### src/rtl/zx_video_pkg.sv
// Shared ZX screen geometry and copy-engine state encoding.
package zx_video_pkg;

  localparam int unsigned ADDR_W       = 13;
  localparam int unsigned PIX_BYTES    = 6144;
  localparam int unsigned ATTR_BASE    = PIX_BYTES;
  localparam int unsigned ATTR_BYTES   = 768;
  localparam int unsigned SCREEN_BYTES = ATTR_BASE + ATTR_BYTES;

  typedef enum logic [1:0] {
    IDLE  = 2'd0,
    COPY  = 2'd1,
    DRAIN = 2'd2
  } copy_state_e;

endpackage

### src/rtl/zx_copy_pipe.sv
// Two-stage valid/address delay line that turns screen RAM copy reads into
// frame buffer writes once the read data returns.
module zx_copy_pipe #(
  parameter int unsigned ADDR_W = zx_video_pkg::ADDR_W
) (
  input  logic              clk,
  input  logic              reset,
  input  logic              issue,
  input  logic [ADDR_W-1:0] issue_addr,
  input  logic [7:0]        sp_dout,
  output logic [ADDR_W-1:0] fb_ada,
  output logic [7:0]        fb_din,
  output logic              fb_cea,
  output logic              pending_c
);

  logic              v1_q;
  logic              v2_q;
  logic [ADDR_W-1:0] a1_q;
  logic [ADDR_W-1:0] a2_q;

  assign pending_c = v1_q | v2_q;

  // Stage 1 = RAM sampling the address, stage 2 = read data on sp_dout.
  always_ff @(posedge clk) begin
    if (reset) begin
      v1_q   <= 1'b0;
      v2_q   <= 1'b0;
      a1_q   <= '0;
      a2_q   <= '0;
      fb_ada <= '0;
      fb_din <= '0;
      fb_cea <= 1'b0;
    end else begin
      v1_q   <= issue;
      a1_q   <= issue_addr;
      v2_q   <= v1_q;
      a2_q   <= a1_q;
      fb_cea <= v2_q;
      if (v2_q) begin
        fb_ada <= a2_q;
        fb_din <= sp_dout;
      end
    end
  end

endmodule

### src/rtl/zx_screen_copy_arbiter.sv
// Per-frame copy of the ZX screen RAM into the display frame buffer, sharing
// the single-port screen RAM with CPU accesses (CPU first, copy never starves).
module zx_screen_copy_arbiter
  import zx_video_pkg::*;
#(
  parameter int unsigned SCREEN_BYTES = zx_video_pkg::SCREEN_BYTES,
  parameter int unsigned ADDR_W       = zx_video_pkg::ADDR_W
) (
  input  logic              clk,
  input  logic              reset,
  input  logic              frame_start,
  input  logic              copy_en,
  input  logic              cpu_req,
  input  logic              cpu_we,
  input  logic [ADDR_W-1:0] cpu_addr,
  input  logic [7:0]        cpu_wdata,
  output logic              cpu_ack,
  output logic [7:0]        cpu_rdata,
  output logic [ADDR_W-1:0] sp_ad,
  output logic [7:0]        sp_din,
  output logic              sp_wre,
  input  logic [7:0]        sp_dout,
  output logic [ADDR_W-1:0] fb_ada,
  output logic [7:0]        fb_din,
  output logic              fb_cea,
  output logic              busy,
  output logic              frame_done,
  output logic              overrun
);

  localparam logic [ADDR_W-1:0] LAST_ADDR = ADDR_W'(SCREEN_BYTES - 1);

  copy_state_e       state_q;
  copy_state_e       state_d;
  logic [ADDR_W-1:0] rd_addr_q;
  logic              cpu_v1_q;
  logic              cpu_v2_q;
  logic              cpu_grant_c;
  logic              copy_issue_c;
  logic              frame_done_c;
  logic              overrun_c;
  logic              pipe_pending_c;

  always_ff @(posedge clk) begin
    if (reset) state_q <= IDLE;
    else       state_q <= state_d;
  end

  always_comb begin
    state_d = state_q;
    case (state_q)
      IDLE:    if (frame_start && copy_en) state_d = COPY;
      COPY:    if (copy_issue_c && (rd_addr_q == LAST_ADDR)) state_d = DRAIN;
      DRAIN:   if (frame_done_c) state_d = IDLE;
      default: state_d = IDLE;
    endcase
  end

  // A CPU op in flight (or being acked) blocks the next grant, so the copy
  // keeps at least two of every three slots.
  always_comb begin
    cpu_grant_c  = cpu_req && !cpu_v1_q && !cpu_v2_q;
    copy_issue_c = (state_q == COPY) && !cpu_grant_c;
    frame_done_c = (state_q == DRAIN) && !pipe_pending_c;
    overrun_c    = frame_start && (state_q != IDLE);
  end

  always_ff @(posedge clk) begin
    if (reset) begin
      rd_addr_q  <= '0;
      cpu_v1_q   <= 1'b0;
      cpu_v2_q   <= 1'b0;
      cpu_ack    <= 1'b0;
      cpu_rdata  <= '0;
      sp_ad      <= '0;
      sp_din     <= '0;
      sp_wre     <= 1'b0;
      busy       <= 1'b0;
      frame_done <= 1'b0;
      overrun    <= 1'b0;
    end else begin
      sp_wre <= 1'b0;
      if (cpu_grant_c) begin
        sp_ad  <= cpu_addr;
        sp_din <= cpu_wdata;
        sp_wre <= cpu_we;
      end else if (copy_issue_c) begin
        sp_ad <= rd_addr_q;
      end

      if ((state_q == IDLE) && (state_d == COPY)) rd_addr_q <= '0;
      else if (copy_issue_c)                      rd_addr_q <= rd_addr_q + ADDR_W'(1);

      cpu_v1_q <= cpu_grant_c;
      cpu_v2_q <= cpu_v1_q;
      cpu_ack  <= cpu_v2_q;
      if (cpu_v2_q) cpu_rdata <= sp_dout;

      busy       <= (state_q != IDLE);
      frame_done <= frame_done_c;
      overrun    <= overrun_c;
    end
  end

  zx_copy_pipe #(
    .ADDR_W(ADDR_W)
  ) u_copy_pipe (
    .clk        (clk),
    .reset      (reset),
    .issue      (copy_issue_c),
    .issue_addr (rd_addr_q),
    .sp_dout    (sp_dout),
    .fb_ada     (fb_ada),
    .fb_din     (fb_din),
    .fb_cea     (fb_cea),
    .pending_c  (pipe_pending_c)
  );

endmodule

### config.mk
export PLATFORM = asap7
export DESIGN_NAME = zx_screen_copy_arbiter
export DESIGN_NICKNAME = d
export VERILOG_FILES = /design/src/rtl/zx_video_pkg.sv /design/src/rtl/zx_copy_pipe.sv /design/src/rtl/zx_screen_copy_arbiter.sv
export SDC_FILE = /design/constraint.sdc
export NUM_CORES = 1
export LEC_CHECK = 0
export BUFFER_PORTS_ARGS = -buffer_cell BUFx2_ASAP7_75t_R
export CORE_ASPECT_RATIO = 0.7
export CORE_MARGIN = 1
export CORE_UTILIZATION = 35
export CORNER = WC
export DETAILED_ROUTE_END_ITERATION = 16
export PLACE_DENSITY_LB_ADDON = 0.05
export SLEW_MARGIN = 20
export SYNTH_ARGS = -nofsm -noshare
export SYNTH_HDL_FRONTEND = slang
export SYNTH_SLANG_ARGS = --single-unit
### constraint.sdc
# times in ps, capacitances in fF
create_clock -name clk -period 530 [get_ports clk]
set_input_delay 53 -clock clk [delete_from_list [all_inputs] [get_ports clk]]
set_output_delay 53 -clock clk [all_outputs]
set_load 1 [all_outputs]
**Word-level counts from Yosys, hierarchy flattened**

Cells that the tools add are included.

- Add/subtract/negate cells: 1
- Multipliers: 0
- Divide/modulo/power cells: 0
- $lt $le $gt $ge: 0
- Equality and inequality tests: 4
- Shift-type cells: 0
- Multiplexer cells: 6
- Bitwise operators: 2
- Reduce and logical (&&, ||, !) cells: 17

Operator list:

| cell | number |
|---|---|
| two-way mux 13 bit | 2 |
| adder 13 x 1 -> 13 bit (second input constant) | 1 |
| == test 13 bit (second input constant) | 1 |
| logical AND 1 bit | 8 |
| two-way mux 2 bit | 3 |
| one-hot mux 2 bit (3 select lines) | 1 |
| == test 2 x 1 -> 1 bit (second input constant) | 2 |
| zero test 1 bit | 4 |
| nonzero test 2 bit | 2 |
| OR reduction 2 bit | 2 |
| == test 2 bit (second input constant) | 1 |
| zero test 2 bit | 1 |
| inverter 1 bit | 1 |
| OR 1 bit | 1 |

- Bits in registers: 101
- Latch bits: 0
- RAM bits: 0
- Memory bits (read-only): 0
- Input bits: 35
- Memories: 0

**Logic depth before layout (Yosys ltp)**

Gate-level depths: netlist (run 1).

- Depth in word-level cells: 11
- Gate-level depth with buffers: 7
- Mapped depth without buffers: 4

**Cells and area by module**

Synthesis (run 1) repeated with hierarchy kept, for this count alone.

- Cells, all modules: 470
- Area, all modules: 62.052 um^2

Modules (own cells, without submodules):

| module | instances | cells each | area each (um^2) | seq. area each (um^2) |
|---|---|---|---|---|
| zx_screen_copy_arbiter | 1 | 281 | 34.569 | 14.872 |
| zx_copy_pipe | 1 | 189 | 27.483 | 14.580 |

**Worst setup path after synthesis (run 1)**

No wires, ideal clock.

- Kind: reg-to-reg
- Start: reg rd_addr_q[0]
- End: reg rd_addr_q[9]
- Arrival time: 367.1 ps
- Required time: 502.7 ps
- Setup slack: 135.6 ps
- Cell stages (with the launch flop): 7
- Path buffers: 2
- Clock period less this slack: 394.4 ps
- Cells stage by stage: DFFHQNx1 -> OR4x1 -> OR5x1 -> BUFx6f -> OAI21x1 -> OA211x2 -> BUFx3

- Longest elaborated chain between the ends: 7
- Elaborated cells on any way between the ends: 8
- Those cells by class: add/sub (1); eq/ne (2); mux (2); reduce/logical (3)

Ends and longest elaborated chain:

| what | RTL line | RTL |
|---|---|---|
| from (decl) | zx_screen_copy_arbiter.sv:35 | `logic [ADDR_W-1:0] rd_addr_q;` |
| from (signal assigned) | zx_screen_copy_arbiter.sv:92 | `else if (copy_issue_c) rd_addr_q <= rd_addr_q + ADDR_W'(1);` |
| == test 13 bit | zx_screen_copy_arbiter.sv:53 | `COPY: if (copy_issue_c && (rd_addr_q == LAST_ADDR)) state_d = DRAIN;` |
| logical AND 1 bit | zx_screen_copy_arbiter.sv:53 |  |
| two-way mux 2 bit | zx_screen_copy_arbiter.sv:53 |  |
| one-hot mux 2 bit (3 select lines) | zx_screen_copy_arbiter.sv:51 | `case (state_q)` |
| == test 2 x 1 -> 1 bit | zx_screen_copy_arbiter.sv:91 | `if ((state_q == IDLE) && (state_d == COPY)) rd_addr_q <= '0;` |
| logical AND 1 bit | zx_screen_copy_arbiter.sv:91 |  |
| OR reduction 2 bit (no source line) | n/a |  |

Several ways; a longest one is shown, not always the timed one.
A chain may end at the register's enable or synchronous reset.

**Worst setup path after layout (run 1)**

- Start: reg state_q[0]
- End: reg sp_ad[10]

- Longest elaborated chain between the ends: 3

Ends and longest elaborated chain:

| what | RTL line | RTL |
|---|---|---|
| from (decl) | zx_screen_copy_arbiter.sv:33 | `copy_state_e state_q;` |
| from (signal assigned) | zx_screen_copy_arbiter.sv:46 | `else state_q <= state_d;` |
| == test 2 x 1 -> 1 bit | zx_screen_copy_arbiter.sv:63 | `copy_issue_c = (state_q == COPY) && !cpu_grant_c;` |
| logical AND 1 bit | zx_screen_copy_arbiter.sv:63 |  |
| nonzero test 2 bit (no source line) | n/a |  |
| to (signal assigned) | zx_screen_copy_arbiter.sv:84 | `sp_ad <= cpu_addr;` |
| to (signal assigned) | zx_screen_copy_arbiter.sv:88 | `sp_ad <= rd_addr_q;` |
| to (decl) | zx_screen_copy_arbiter.sv:19 | `output logic [ADDR_W-1:0] sp_ad,` |

No other way between the ends.

==> run metrics, run 1 <==
GP Congestion 0.514; critical path endpoint category flip-flop; CTS tree built; R2R Path End sp_ad[10]$_SDFFE_PP0P_; clock latency at the later pin of the worst-skew pair 96 ps; Hold Crit Class in2reg; Slew Limit Fails 0; RSZ-0062 raised after global routing false; Hold Path End state_q[0]$_SDFF_PP0_; Port Buffers 90; Routed Antenna Nets 0; Residual DRC 0; clk sink count 101; # IOs 91; drt pass-1 iters 2; clk buf depth 2; Worst Hold Launch copy_en; first-pass GRT wire length 1650 microns; Setup WS post-layout 87.1 ps; Internal 0.249 mW; Synth Flop Type DFFHQNx1; pwr dens 4830 nW/um^2; nets@finish 567; commonest non-fill, non-tap cell in the layout BUFx2; drt wl/cell 1.67 microns; cell accounting for the most synthesized area DFFHQNx1; reg2reg start state_q[0]$_SDFF_PP0_; FF-to-FF path depth 4; final setup fails 0; kind of start point of the critical path flip-flop; DIE AREA 230 sq um; setup bufs post-CTS 0; worst setup path class reg2reg; detail-routed via count per cell 6.13; clock network fraction of design power 32.5%; Worst Path Buf+Inv 1; status finished clean; delay-heaviest family, CP flip-flops; commonest non-fill, non-tap cells in the layout BUFx2 (114), DFFHQNx1 (100), INVx1 (74), NAND2x1 (40), OA211x2 (38); Reg power frac 56.8%; DIE HEIGHT 13.0 microns; Ys Warns 1; WL M3 458 microns; largest fanout on the critical path 21; FP Rows 40; max_cap viols 0; DP Cell Count 580; combinational power share 10.7%; Seq/Total Area, Yosys 48.8%; crit path DAT 520 ps; sw power 0.0791 mW; DRT M2 WL 454 microns; CTS Root Buffer Type BUFx4; FFs w/ async S/R, synth 0%; Syn Area/Cell 0.128 sq um; synthesized flop and latch total 101; post-DP HPWL 722 microns; routed wire length 1030 microns; largest net degree at the start of global routing 46; hold path depth 3; Peak VDD IR 1490 uV; syn_nets 507; crit path cell chain INVx1, AO21x1, AND3x1, OA21x2; Synth Cell Area 60.3 sq um; Sw Ratio 24.1%; R2R Setup Slk 87 ps; most area-consuming cells after synthesis DFFHQNx1 (49%), BUFx2 (7.6%), OA211x2 (7.3%); setup TNS 0 ps; H-Tree Depth 3; share of cells above drive strength 1 37.9%; CTS buffer count 9; vias in the first global route 3676; cell count after synthesis 472; final hold slack 10.9 ps; Placeable Area 169 sq um; Leak Pwr 868 nW; initial DRC count 38; initial core utilization 35.7%; area grow syn2layout 12.7%; vias 3776; Crit path largest cell delay 159 ps; final worst-path cycle share 83.6%; worst-margin pin slew 207 ps; number of distinct library cells after synthesis 26; critical path's slowest cell DFFHQNx1; Yosys top cell area share 48.8%; DIE WIDTH 17.7 microns; post-layout min period 443 ps; gr ovfl total 0; Setup Slack @ Placement 93.9 ps; clock skew 6.49 ps; post_cts resized 0; post-route total power 0.329 mW; n_diodes 0; Total GRT Usage 5.60%; Rel. slew slack 35.2%; clock slew at reported path FFs 43 ps; FMAX 2260 MHz; Req. time, crit path 607 ps; M4 Wirelength 67 microns; Hold Vio Cnt, Final 0; Final Non-Filler Cells 616
==> tightest hold or removal path, stage by stage <==
cell and delay [ps]:
BUFx2 25, AO21x1 29, AND4x2 27
==> layer usage <==
metal | part of all wire, % | GRT usage (%) | vias to the layer above
M5 | 4.5 | 1.89 | 0
M3 | 45 | 10.4 | 148
M1 | - | - | 1577
M7 | 0 | 0 | -
M6 | 0 | 0 | 0
M4 | 6.5 | 2.65 | 61
M2 | 44 | 12.6 | 1990
==> Yosys cell counts, types with 3 or more instances <==
library cell,count
DFFHQNx1,101
OAI21x1,7
BUFx6f,3
OA21x2,6
AND3x1,11
AND2x2,10
OR2x2,9
INVx1,75
NAND2x1,40
OR3x1,21
XOR2x2,3
AOI21x1,12
OA211x2,38
BUFx2,63
OR4x1,5
NOR2x1,32
AO21x1,24
==> area by class of cell <==
cell class | instances | area [sq um]
timing repair buffer | 117 | 8.60
sequential | 101 | 29.5
tap | 80 | 2.33
clock buffer | 12 | 1.59
fill | 908 | 101
inverter | 75 | 3.30
clock inverter | 3 | 0.306
multi-input combinational | 228 | 22.4
==> through the flow <==
| step | area (sq um) | util (%) |
|---|---|---|
| floorplan | 60.3 | - |
| global placement | 64.6 | 38.2 |
| detailed placement | 64.6 | 38.2 |
| CTS | 68.0 | 40.2 |
| global route | 68.0 | 40.2 |
| finish | 68.0 | 40.2 |
==> cell families after synthesis <==
kind of cell / after synthesis / synth area share [%]
and+or+nand+nor: 137 / 20.5
AOI/OAI and AO/OA: 87 / 15.5
DFF: 101 / 48.8
xor gates and xnor gates: 4 / 1.09
buffers and inverters: 143 / 14.1
==> how the worst max path moves through the flow <==
stage | startpoint | depth (start not counted) | slack, ps | end
after floorplan | rd_addr_q[0]$_SDFFE_PP0P_ | 6 | 136 | rd_addr_q[9]$_SDFFE_PP0P_
after global placement | state_q[0]$_SDFF_PP0_ | 4 | 97 | sp_ad[8]$_SDFFE_PP0P_
after detailed placement | state_q[0]$_SDFF_PP0_ | 4 | 94 | sp_ad[11]$_SDFFE_PP0P_
after CTS | state_q[0]$_SDFF_PP0_ | 4 | 89 | sp_ad[11]$_SDFFE_PP0P_
after global routing | state_q[0]$_SDFF_PP0_ | 4 | 59 | sp_ad[10]$_SDFFE_PP0P_
final | state_q[0]$_SDFF_PP0_ | 4 | 87 | sp_ad[10]$_SDFFE_PP0P_
==> power by group through the flow <==
stage | clock network, mW | logic (mW) | registers [mW]
after floorplan | 0 | 0.0271 | 0.194
after global placement | 0 | 0.0337 | 0.194
after detailed placement | 0 | 0.0338 | 0.195
after CTS | 0.110 | 0.0359 | 0.187
after global routing | 0.116 | 0.0378 | 0.187
final | 0.107 | 0.0353 | 0.187
==> flip-flops by register name, summed over array words and instances, names as in the netlist, 2 cells and up <==
signal and flops:
sp_din 8, cpu_rdata 8, u_copy_pipe.a1_q 13, state_q 2, u_copy_pipe.fb_din 8, u_copy_pipe.fb_ada 13
rd_addr_q 13, sp_ad 13, u_copy_pipe.a2_q 13
==> repair_timing <==
action | CTS | global route
endpoints found under the hold margin | 28 | 0
endpoints found under the setup margin | 0 | 0
hold buffers | 21 | 0
(Power assumes the default switching activity.)
==> run 2: changes to the inputs <==
==> constraint.sdc (replaced) <==
# times in ps, capacitances in fF
create_clock -name clk -period 370 [get_ports clk]
set_input_delay 37 -clock clk [delete_from_list [all_inputs] [get_ports clk]]
set_output_delay 37 -clock clk [all_outputs]
set_load 1 [all_outputs]
==> run 2 against run 1 <==
- via count increased by 4.4%
- cell count increased by 7.0%
- highest routed layer unchanged
- flip-flop and latch count unchanged
- die area unchanged
- count of clock-buffer cells in the layout increased by 3
- the flow now finishes with violations (setup timing)
- routed wire length increased by 3.5%
- clock skew decreased by 0.38 ps
- critical path type unchanged
- sequential power increased by 43%
- power increased by 46%
- clock power increased by 46%
- setup slack got worse by 88 ps
==> run metrics, run 2 (synthesis results as in run 1) <==
status finished with violations; failing checks setup timing; commonest non-fill, non-tap cells in the layout BUFx2 (154), DFFHQNx1 (100), INVx1 (74), NAND2x1 (40), OA211x2 (38); Slew Limit Fails 0 (unchanged); Hold Crit Class in2reg; fin area 71.5 sq um (+5.1%); clk sink count 101 (unchanged); initial DRC count 63 (+66%); clock skew 6.11 ps (-0.380 ps); Placeable Area 169 sq um (unchanged); CTS tree built; Worst Hold Launch sp_dout[6]; FMAX 2700 MHz (+20%); delay-heaviest family, CP simple AND/OR/NAND/NOR gates; Setup Slack @ Placement -3.08 ps (-97.0 ps); critical path's slowest cell OR5x1; Worst Path Buf+Inv 1 (unchanged); nets@finish 609 (+7.4%); Port Buffers 90 (unchanged); Routed Antenna Nets 0 (unchanged); Req. time, crit path 446 ps (-161 ps); DIE HEIGHT 13.0 microns (unchanged); crit path DAT 446 ps (-73 ps); Total GRT Usage 5.84% (+0.24 points); DIE AREA 230 sq um (unchanged); vias 3941 (+4.4%); M4 Wirelength 75 microns (+12%); Hold Vio Cnt, Final 0 (unchanged); worst-margin pin slew 231 ps (+23.6 ps); critical path endpoint category flip-flop; beginning of the critical path rd_addr_q[2]$_SDFFE_PP0P_; pwr dens 6690 nW/um^2 (+38%); first-pass GRT wire length 1730 microns (+4.6%); reg2reg start rd_addr_q[2]$_SDFFE_PP0P_; Fillers 901 (-0.77%); Rel. slew slack 27.8% (-7.4 points); Area after DPL 66.3 sq um (+2.7%); post-layout min period 370 ps (-72.4 ps); routed wire length 1060 microns (+3.5%); commonest non-fill, non-tap cell in the layout BUFx2; final setup fails 1 (+1); Leak Pwr 927 nW (+6.8%); GP Congestion 0.523 (+1.9%); gr ovfl total 0 (unchanged); final hold slack 11.0 ps (+0.0956 ps); WL M3 478 microns (+4.4%); clk buf depth 2 (unchanged); DRT M2 WL 468 microns (+3.1%); CTS Root Buffer Type BUFx4; final worst-path cycle share 100% (+17 points); post-DP HPWL 771 microns (+6.8%); area grow syn2layout 18.4%; largest fanout on the critical path 3 (-86%); largest net degree at the start of global routing 44 (-4.3%); drt wl/cell 1.61 microns (-3.2%); CTS buffer count 9 (unchanged); clock latency at the later pin of the worst-skew pair 97 ps (about the same); share of cells above drive strength 1 42.8% (+5.0 points); # IOs 91 (unchanged); crit path cell chain OR4x1, OR5x1, BUFx3, OAI21x1, OA211x2; DIE WIDTH 17.7 microns (unchanged); drt pass-1 iters 2 (unchanged); Peak VDD IR 2840 uV (+91%); FP Rows 40 (unchanged); max_cap viols 0 (unchanged); worst setup path class reg2reg; H-Tree Depth 3 (unchanged); RSZ-0062 raised after global routing true; vias in the first global route 3888 (+5.8%); initial core utilization 35.7% (unchanged); Residual DRC 0 (unchanged); detail-routed via count per cell 5.98 (-2.4%); Setup WS post-layout -0.457 ps (-87.6 ps); clock slew at reported path FFs 44 ps (about the same); kind of start point of the critical path flip-flop; Crit path largest cell delay 93 ps (-66 ps); n_diodes 0 (unchanged); fin util 42.3% (+2.1 points)
## run 2: cell count changes in the layout (fill, tap and decap cells not counted), moves of 2 or more
cell,change
BUFx2,+40
BUFx4f,+2
BUFx6f,+2
INVx5,-2
## run 2: per-stage QoR
stage | cells | TNS (ps) | total power, mW
after floorplan | 472 | -44.1 | 0.316
after global routing | 659 | -28.9 | 0.495
after global placement | 602 | 0 | 0.328
final | 659 | -0.457 | 0.478
after detailed placement | 602 | -3.08 | 0.328
after CTS | 658 | -2.94 | 0.485
## run 2: timing repair
action,CTS,global route
endpoints found under the hold margin,36,0
resized for setup,0,2
pin swaps,4,1
setup buffers,2,1
setup endpoints to repair,3,18
hold buffers,38,0
## run 2: worst paths after layout
| path | end | slack, ps | depth (start not counted) |
|---|---|---|---|
| worst min-delay path | u_copy_pipe.fb_din[6]$_SDFFE_PP0P_ | 11 | 3 |
| worst min register to register | u_copy_pipe.a2_q[1]$_SDFF_PP0_ | 67 | 1 |
| worst max register to register | rd_addr_q[9]$_SDFFE_PP0P_ | -0.5 | 5 |
| worst max-delay path | rd_addr_q[9]$_SDFFE_PP0P_ | -0.5 | 5 |
## run 2: per-layer routing
| layer | part of all wire [%] | up-vias | track usage (%) |
|---|---|---|---|
| M7 | 0 | - | 0 |
| M6 | 0 | 0 | 0 |
| M5 | 3.9 | 0 | 1.84 |
| M4 | 7.1 | 62 | 3.03 |
| M3 | 45 | 166 | 11.1 |
| M2 | 44 | 2051 | 12.8 |
| M1 | - | 1662 | - |
## run 2: report_power, final
part           total [mW]  internal (mW)  leakage (nW)  switching (mW)
logic              0.0556         0.0296           630          0.0254
registers           0.267          0.263           262         0.00382
clock network       0.156         0.0742          35.0          0.0819
## run 2: cell type report
type	count	area (sq um)	share of cell area, %
well taps	80	2.33	3.26
flip-flops and latches	101	29.5	41.2
multi-input cells	228	22.6	31.6
inverters	75	3.30	4.61
clock inverters	1	0.102	0.143
repair buffers	159	11.8	16.5
clock buffers	15	1.90	2.65
## run 2: worst min-delay path, cell delays in order
cell,delay [ps]
BUFx2,23
BUFx2,28
OA211x2,47
==> run 3: changes to the inputs <==
--- a/config.mk
+++ b/config.mk
@@ -12,6 +12,7 @@
 export CORNER = WC
 export DETAILED_ROUTE_END_ITERATION = 16
 export PLACE_DENSITY_LB_ADDON = 0.05
+export REMOVE_ABC_BUFFERS = 1
 export SLEW_MARGIN = 20
 export SYNTH_ARGS = -nofsm -noshare
 export SYNTH_HDL_FRONTEND = slang
==> run 3 against run 2 <==
- the run now ends clean
- flip-flop and latch count unchanged
- combinational power fell by 1%
- die area unchanged
- clock skew is 0.45 ps higher
- routed wire length shrank 2.0%
- cell count shrank 1.2%
- critical endpoint unchanged
- register-to-register slack better by 6 ps
- non-clock buffer count decreased by 6
- via count shrank 1.4%
==> run metrics, run 3 (synthesis results as in run 1) <==
status finished clean; routed wire length 1040 microns (-2.0%); detail-routed via count per cell 5.97 (-0.18%); vias 3886 (-1.4%); vias in the first global route 3825 (-1.6%); crit path DAT 439 ps (-7 ps); kind of start point of the critical path flip-flop; n_diodes 0 (unchanged); setup bufs post-CTS 0 (-2); Area after DPL 66.3 sq um (-0.11%); Hold Crit Class in2reg; CTS buffer count 9 (unchanged); Rel. slew slack 40.1% (+12 points); fin util 41.5% (-0.77 points); largest net degree at the start of global routing 44 (unchanged); post-DP HPWL 756 microns (-2.0%); largest fanout on the critical path 7 (+4); fin area 70.2 sq um (-1.8%); nets@finish 603 (-0.99%); Leak Pwr 902 nW (-2.7%); area grow syn2layout 16.3%; beginning of the critical path rd_addr_q[1]$_SDFFE_PP0P_; Hold Vio Cnt, Final 0 (unchanged); FMAX 2740 MHz (+1.5%); final setup fails 0 (-1); DP Cell Count 601 (-0.17%); clk sink count 101 (unchanged); CP Capture Point rd_addr_q[9]$_SDFFE_PP0P_; critical path endpoint category flip-flop; max_cap viols 0 (unchanged); CTS Root Buffer Type BUFx4; H-Tree Depth 3 (unchanged); clk buf depth 2 (unchanged); final worst-path cycle share 98.6% (-1.5 points); final hold slack 14.5 ps (+3.52 ps); Placeable Area 169 sq um (unchanged); clock latency at the later pin of the worst-skew pair 95 ps (-2 ps); clock slew at reported path FFs 40 ps (-5 ps); Final Non-Filler Cells 651 (-1.2%); Residual DRC 0 (unchanged); initial core utilization 35.7% (unchanged); GP Congestion 0.548 (+4.7%); DIE WIDTH 17.7 microns (unchanged); DIE AREA 230 sq um (unchanged); worst setup path class reg2reg; initial DRC count 35 (-44%); post-route total power 0.439 mW (-8.2%); gr ovfl total 0 (unchanged); post-layout min period 365 ps (-5.55 ps); DIE HEIGHT 13.0 microns (unchanged); Req. time, crit path 444 ps (about the same); pwr dens 6260 nW/um^2 (-6.5%); drt wl/cell 1.60 microns (-0.77%); commonest non-fill, non-tap cells in the layout BUFx2 (151), DFFHQNx1 (100), INVx1 (74), NAND2x1 (40), OA211x2 (38); R2R Path End rd_addr_q[9]$_SDFFE_PP0P_; drt pass-1 iters 3 (+1); Setup Slack @ Placement 10.9 ps (+14.0 ps); commonest non-fill, non-tap cell in the layout BUFx2; FP Rows 40 (unchanged); R2R Setup Slk 5 ps (+6 ps); FF-to-FF path depth 5 (unchanged); clock skew 6.56 ps (+0.448 ps); reg2reg start rd_addr_q[1]$_SDFFE_PP0P_; Setup WS post-layout 5.09 ps (+5.55 ps); # IOs 91 (unchanged); worst-margin pin slew 192 ps (-39.3 ps); share of cells above drive strength 1 41.7% (-1.2 points); Slew Limit Fails 0 (unchanged); RSZ-0062 raised after global routing false; Total GRT Usage 5.74% (-0.097 points); Peak VDD IR 2270 uV (-20%); Routed Antenna Nets 0 (unchanged); first-pass GRT wire length 1710 microns (-1.2%); setup TNS 0 ps (+0.457 ps); CTS tree built; Port Buffers 90 (unchanged)
run 3: routing by layer:
metal | wire [microns] | GRT usage (%) | share of wire (%) | vias to the layer above
M1 | - | - | - | 1650
M2 | 478 | 13.0 | 46 | 2039
M3 | 457 | 10.7 | 44 | 140
M4 | 57 | 2.24 | 5.5 | 57
M5 | 49 | 2.27 | 4.7 | 0
M6 | 0 | 0 | 0 | 0
M7 | 0 | 0 | 0 | -
run 3: final cells by class:
class / instances / area, sq um
repair buffers: 153 / 11.4
fillers: 896 / 99.0
flip-flops and latches: 101 / 29.5
well taps: 80 / 2.33
multi-input cells: 228 / 22.4
clock inverters: 2 / 0.146
inverters: 75 / 3.30
clock buffers: 12 / 1.14
run 3: where the power goes:
part	leakage [nW]	internal [mW]	switching, mW
combinational	620	0.0292	0.0252
clock	19.8	0.0423	0.0750
sequential	262	0.263	0.00371
run 3: how the worst min path moves through the flow:
stage / from / endpoint / slack (ps) / cells past startpoint
3_3_place_gp: cpu_we / sp_wre$_SDFF_PP0_ / 67 / 2
3_5_place_dp: cpu_we / sp_wre$_SDFF_PP0_ / 69 / 2
6_report: cpu_we / sp_wre$_SDFF_PP0_ / 15 / 4
4_1_cts: cpu_we / sp_wre$_SDFF_PP0_ / 9 / 4
5_1_grt: sp_dout[5] / u_copy_pipe.fb_din[5]$_SDFFE_PP0P_ / 5 / 3
2_1_floorplan: reset / sp_ad[0]$_SDFFE_PP0P_ / 28 / 1
run 3: worst max-delay path, cell delays in order, from the launching register on:
cell	delay, ps
DFFHQNx1	90
OR4x1	70
OR5x1	85
BUFx6f	40
OAI21x1	17
OA211x2	43
run 3: repair_timing:
item                                    in CTS  in global routing
endpoints found under the hold margin       32                  0
resized for setup                            0                  1
hold buffers                                36                  0
endpoints found under the setup margin       0                  3
